===== config.mk =====
export PLATFORM = asap7
export DESIGN_NAME = sign_correlator
export DESIGN_NICKNAME = d
export VERILOG_FILES = /design/src/rtl/signcorr_pkg.sv /design/src/rtl/popcount_tree.sv /design/src/rtl/sign_correlator.sv
export SDC_FILE = /design/constraint.sdc
export NUM_CORES = 1
export LEC_CHECK = 0
export BUFFER_PORTS_ARGS = -buffer_cell BUFx2_ASAP7_75t_R
export CORE_UTILIZATION = 30
export CORNER = TC
export DETAILED_ROUTE_END_ITERATION = 8
export GPL_ROUTABILITY_DRIVEN = 0
export GPL_TIMING_DRIVEN = 0
export SLEW_MARGIN = 10
export SYNTH_ARGS = -nofsm -noshare
export SYNTH_HDL_FRONTEND = slang
export SYNTH_SLANG_ARGS = --single-unit

===== constraint.sdc =====
# times in ps, capacitances in fF
create_clock -name i_clk -period 770 [get_ports i_clk]
set_input_delay 38.5 -clock i_clk [delete_from_list [all_inputs] [get_ports i_clk]]
set_output_delay 38.5 -clock i_clk [all_outputs]
set_load 2 [all_outputs]

===== src/rtl/signcorr_pkg.sv =====
// Shared types and constants for the sign correlator: FSM state encoding,
// the width helper used for CORR_W, and the +/-1 sample encodings.
package signcorr_pkg;

  typedef enum logic [1:0] {
    FILL = 2'd0,
    HUNT = 2'd1,
    LOCK = 2'd2
  } state_t;

  localparam logic [1:0] POS_ONE = 2'b01;
  localparam logic [1:0] NEG_ONE = 2'b11;

  // Smallest r with 2**r >= value; usable in constant expressions.
  function automatic int clog2(input int value);
    int r;
    r = 0;
    while ((1 << r) < value) r++;
    return r;
  endfunction

endpackage


===== src/rtl/popcount_tree.sv =====
// Combinational population count built as a balanced binary adder tree by
// recursively splitting the input vector in half.
module popcount_tree
  import signcorr_pkg::*;
#(
  parameter int N = 16,
  localparam int OUT_W = clog2(N + 1)
) (
  input  logic [N-1:0]     bits,
  output logic [OUT_W-1:0] count
);

  if (N == 1) begin : g_leaf
    assign count = bits;
  end else begin : g_node
    localparam int LO_N = N / 2;
    localparam int HI_N = N - LO_N;
    localparam int LO_W = clog2(LO_N + 1);
    localparam int HI_W = clog2(HI_N + 1);

    logic [LO_W-1:0] lo_count;
    logic [HI_W-1:0] hi_count;

    popcount_tree #(.N(LO_N)) u_lo (.bits(bits[LO_N-1:0]), .count(lo_count));
    popcount_tree #(.N(HI_N)) u_hi (.bits(bits[N-1:LO_N]), .count(hi_count));

    assign count = OUT_W'(lo_count) + OUT_W'(hi_count);
  end

endmodule


===== src/rtl/sign_correlator.sv =====
// Sliding-window sign correlator with threshold/holdoff sync detection.
// Define SIGNCORR_BIPOLAR_EN to detect on |corr| and report match polarity.
module sign_correlator
  import signcorr_pkg::*;
#(
  parameter int SAMPLE_W = 2,
  parameter int TAPS     = 16,
  parameter int HOLDOFF  = 32,
  localparam int CORR_W  = clog2(TAPS + 1) + 1
) (
  input  logic                     i_clk,
  input  logic                     i_rst,
  input  logic                     i_valid,
  input  logic [SAMPLE_W-1:0]      i_sample,
  input  logic [TAPS-1:0]          i_pattern,
  input  logic signed [CORR_W-1:0] i_threshold,
  input  logic                     i_clear,
  output logic signed [CORR_W-1:0] o_corr,
  output logic                     o_corr_valid,
  output logic                     o_sync,
  output logic                     o_locked,
  output logic                     o_polarity
);

  localparam int FILL_W = clog2(TAPS + 1);
  localparam int HOLD_W = clog2(HOLDOFF + 1);

  logic [TAPS-1:0]          window;
  logic [TAPS-1:0]          mism;
  logic [FILL_W-1:0]        fill;
  logic [FILL_W-1:0]        mism_count;
  logic [HOLD_W-1:0]        holdoff;
  logic                     upd;
  logic                     v1;
  logic                     full;
  logic                     hit;
  logic                     hold_load;
  logic                     hold_dec;
  logic signed [CORR_W-1:0] corr_next;
  state_t                   state;
  state_t                   state_next;

  // Only the sign bit of each sample carries information.
  logic unused_sample_bits;
  assign unused_sample_bits = ^i_sample[SAMPLE_W-2:0];

  assign full = (fill == FILL_W'(TAPS));

  // NOTE: non-blocking assignments so each stage reads the previous cycle's value of the one before it.
  always_ff @(posedge i_clk or posedge i_rst) begin
    if (i_rst) begin
      window <= '0;
      fill   <= '0;
      upd    <= 1'b0;
    end else if (i_clear) begin
      window <= '0;
      fill   <= '0;
      upd    <= 1'b0;
    end else begin
      upd <= i_valid;
      if (i_valid) begin
        window <= {window[TAPS-2:0], i_sample[SAMPLE_W-1]};
        if (!full) fill <= fill + 1'b1;
      end
    end
  end

  // Stage 1: per-tap mismatch (XOR of signs is the inverted sign product).
  always_ff @(posedge i_clk or posedge i_rst) begin
    if (i_rst) begin
      mism <= '0;
      v1   <= 1'b0;
    end else begin
      mism <= window ^ i_pattern;
      v1   <= upd && full && !i_clear;
    end
  end

  popcount_tree #(.N(TAPS)) u_popcount (.bits(mism), .count(mism_count));

  // Each mismatch turns a +1 product into -1.
  assign corr_next = CORR_W'(TAPS) - {mism_count, 1'b0};

  always_ff @(posedge i_clk or posedge i_rst) begin
    if (i_rst) begin
      o_corr       <= '0;
      o_corr_valid <= 1'b0;
    end else if (i_clear) begin
      o_corr_valid <= 1'b0;
    end else begin
      o_corr_valid <= v1;
      if (v1) o_corr <= corr_next;
    end
  end

`ifdef SIGNCORR_BIPOLAR_EN
  logic signed [CORR_W-1:0] corr_mag;
  logic                     pol_q;

  assign corr_mag = o_corr[CORR_W-1] ? -o_corr : o_corr;
  assign hit      = (corr_mag >= i_threshold);

  always_ff @(posedge i_clk or posedge i_rst) begin
    if (i_rst)       pol_q <= 1'b0;
    else if (i_clear) pol_q <= 1'b0;
    else if (o_sync)  pol_q <= o_corr[CORR_W-1];
  end

  assign o_polarity = o_sync ? o_corr[CORR_W-1] : pol_q;
`else
  assign hit        = (o_corr >= i_threshold);
  assign o_polarity = 1'b0;
`endif

  always_ff @(posedge i_clk or posedge i_rst) begin
    if (i_rst) state <= FILL;
    else       state <= state_next;
  end

  // NOTE: every output of this block gets a default first, so no path can infer a latch.
  always_comb begin
    state_next = state;
    o_sync     = 1'b0;
    o_locked   = 1'b0;
    hold_load  = 1'b0;
    hold_dec   = 1'b0;
    unique case (state)
      FILL: if (full) state_next = HUNT;
      HUNT: begin
        if (o_corr_valid && hit) begin
          o_sync     = 1'b1;
          hold_load  = 1'b1;
          state_next = LOCK;
        end
      end
      LOCK: begin
        o_locked = 1'b1;
        if (o_corr_valid) begin
          hold_dec = 1'b1;
          if (holdoff == HOLD_W'(1)) state_next = HUNT;
        end
      end
      default: state_next = FILL;
    endcase
    if (i_clear) state_next = FILL;
  end

  always_ff @(posedge i_clk or posedge i_rst) begin
    if (i_rst)          holdoff <= '0;
    else if (i_clear)   holdoff <= '0;
    else if (hold_load) holdoff <= HOLD_W'(HOLDOFF);
    else if (hold_dec)  holdoff <= holdoff - 1'b1;
  end

endmodule


==> results by group <==
Power
  – Worst VDD drop: 1450 uV
  – Pwr/cell area: 5200 nW/um2
  – Static Leakage: 30.2 nW

STA
  – Max_slew headroom: 50.8%
  – Final slew viol count: 0
  – Slew @ Worst Pin: 157 ps
  – Fin crit share: 86.0%
  – Endpoints failing hold: 0
  – # setup viols final: 0
  – Tmin final: 662 ps
  – Max frequency: 1510 MHz
  – Setup Skew: 4.32 ps
  – Unrepaired setup endpoints after global routing: false
  – Setup WS post-layout: 108 ps
  – TNS Setup: 0 ps

Synthesis
  – Synth cell types: 29
  – Count leader, synth: DFFASRHQNx1
  – Adder-Cell Fraction of Synth Area: 5.93%
  – Compound-Gate Fraction of Synth Area: 11.7%
  – Synthesized area: 39.9 um2
  – Leading area contributor after synthesis: DFFASRHQNx1
  – Top_reg_cell synth: DFFASRHQNx1
  – Top cells by area, synth: DFFASRHQNx1 (50%), XNOR2x2 (10%), OA211x2 (6.1%)
  – Mapped Cells: 251
  – Post-synthesis xor/xnor area fraction: 12.1%
  – #FFs+latches synth: 53
  – Largest family of logic cells by synthesized area: simple AND/OR/NAND/NOR gates
  – Async S/R FF share, synth: 100%
  – Synth warn: 1
  – Seq/Total Area, Yosys: 50.4%
  – Top cells by count, synth: DFFASRHQNx1 (53), INVx1 (44), XNOR2x2 (25)
  – Yosys top cell area share: 50.4%
  – Simple-gate portion of the synthesized area: 13.0%
  – Synthesized area per cell: 0.159 um2

Global route
  – Total track usage: 4.69%
  – Global-route wire length before repair: 1.08 mm
  – Largest net degree at the start of global routing: 29
  – Vias in the first global route: 2354
  – GR Overflow Total: 0

Route
  – Vias per inst: 5.46
  – DRT Wirelength: 657 um
  – Routed len/inst: 1.48 um
  – Via count: 2417
  – DRT antenna net count: 0
  – DR pass1 iterations: 3
  – Initial DRC Count: 63
  – # DRC: 0

Floorplan
  – Core Area: 130 um2
  – IO Pins: 38
  – Die area: 183 um2
  – Starting density of the core: 30.7%
  – Die Span X: 13.5 um
  – Rows: 42
  – Die span in y: 13.5 um

Clock network
  – Post-CTS sizing: 0
  – Total CTS buffers: 5
  – Clock Latency Late Sink: 59 ps
  – Clk pin slew, worst setup/hold paths: 29 ps
  – CTS H-tree lvls: 2
  – Root buffer cell: BUFx4
  – CTS tree: done
  – Clock sinks: 53
  – Max Buffers Root-to-Sink: 2

Worst setup path
  – CP peak stage delay: 126 ps
  – Register-to-register setup slack: 108 ps
  – Crit path DAT: 706 ps
  – Reg2reg start: mism[0]
  – Startpoint types: register
  – Type of the worst setup path: register to register
  – Crit path max fanout: 4
  – WP data required: 814 ps
  – Cells on worst reg2reg path: 13
  – WP buf/inv: 3
  – CP max stage cell: FAx1
  – Kind of end point of the critical path: register
  – Worst flop-to-flop path endpoint: o_corr[5]
  – CP delay by family, top: adder cells
  – Most frequent cell on the critical path: FAx1
  – Worst-path cell chain: INVx1, FAx1, FAx1, INVx1, FAx1, INVx1, FAx1, FAx1, XNOR2x2, XNOR2x2, NAND2x1, AO32x1, OA21x2

Cells and area
  – Post-layout util: 37.8%
  – Diode count: 0
  – P&R area growth vs syn: 23.1%
  – Fraction of layout cells with a size suffix above 1: 39.0%
  – Cell area after layout: 49.1 um2
  – Nets: 395

Placement
  – Number of port buffers: 33
  – Setup WS pre-CTS: 109 ps
  – DP HPWL: 502 um
  – Area of placed instances: 47.4 um2

Run
  – Max Cap Viol: 0

Outcome
  – Status: finished, final reports clean

Min path
  – Worst min path class: input pin to asynchronous set/reset pin
## kinds of logic after synthesis
kind of cell	count (synthesis)
simple gates	58
buf+inv	54
flops	53
compound gates	41
xor+xnor	30
fa+ha+maj	13
other cells	2
## state kept, by name (all words and copies together) (netlist names)
signal and flops:
upd 1, o_corr 5, o_corr_valid 1, v1 1, state 2, mism 16, window 16, holdoff 6
fill 5
## report_power, final
part	total [mW]	internal [mW]	switching, mW
clock network	0.0405	0.0145	0.0260
registers	0.0665	0.0622	0.00428
logic	0.148	0.0773	0.0707
total	0.255	0.154	0.101
## how the worst max path moves through the flow
| stage | from | end | slack (ps) | cells past startpoint |
|---|---|---|---|---|
| 3_3_place_gp | mism[3] | o_corr[5] | 114 | 13 |
| 6_report | mism[0] | o_corr[5] | 108 | 13 |
| 2_1_floorplan | mism[0] | o_corr[5] | 172 | 13 |
| 3_5_place_dp | mism[3] | o_corr[5] | 109 | 13 |
| 4_1_cts | mism[3] | o_corr[5] | 102 | 13 |
| 5_1_grt | mism[0] | o_corr[5] | 83 | 13 |
## layout by cell type (no fill, tap or decap), drive strengths merged, types with 3 or more instances in the layout
cell type	netlist	routed
BUF	9	62
DFFASRHQN	53	53
TIEHI	1	53
INV	45	47
XNOR2	26	26
NAND2	21	21
OA211	21	21
AND2	10	10
AND3	9	9
FA	9	9
OR3	8	8
OA21	7	7
MAJ	4	4
NOR2	4	4
AOI21	4	4
XOR2	4	4
AO21	3	3
## timing repair
item	4_1_cts	5_1_grt
setup buffers	0	0
hold buffers	4	9
hold endpoints to repair	4	9
## per-layer routing
metal	up-vias	wire [um]	track usage, %
M3	73	343	9.67
M5	0	36	2.24
M7	-	0	0
M4	30	30	1.30
M2	1377	247	9.74
M1	937	-	-
M6	0	0	0
## through the flow
| stage | total power [mW] | hold slack (ps) | cells |
|---|---|---|---|
| floorplan | 0.202 | 33.1 | 304 |
| global placement | 0.214 | 59.7 | 421 |
| detailed placement | 0.216 | 60.6 | 422 |
| CTS | 0.257 | 0.414 | 434 |
| global route | 0.266 | 0.322 | 443 |
| finish | 0.255 | 0.861 | 443 |
## final cells by class
class,instances,area [um2]
sequential,53,20.1
timing repair buffer,47,3.67
tap,84,2.45
multi-input combinational,142,17.0
fill,649,80.7
tie,55,2.41
clock inverter,2,0.175
buffer,9,0.656
clock buffer,6,0.583
inverter,45,2.01
No activity file was read; power rests on OpenSTA's default activity.
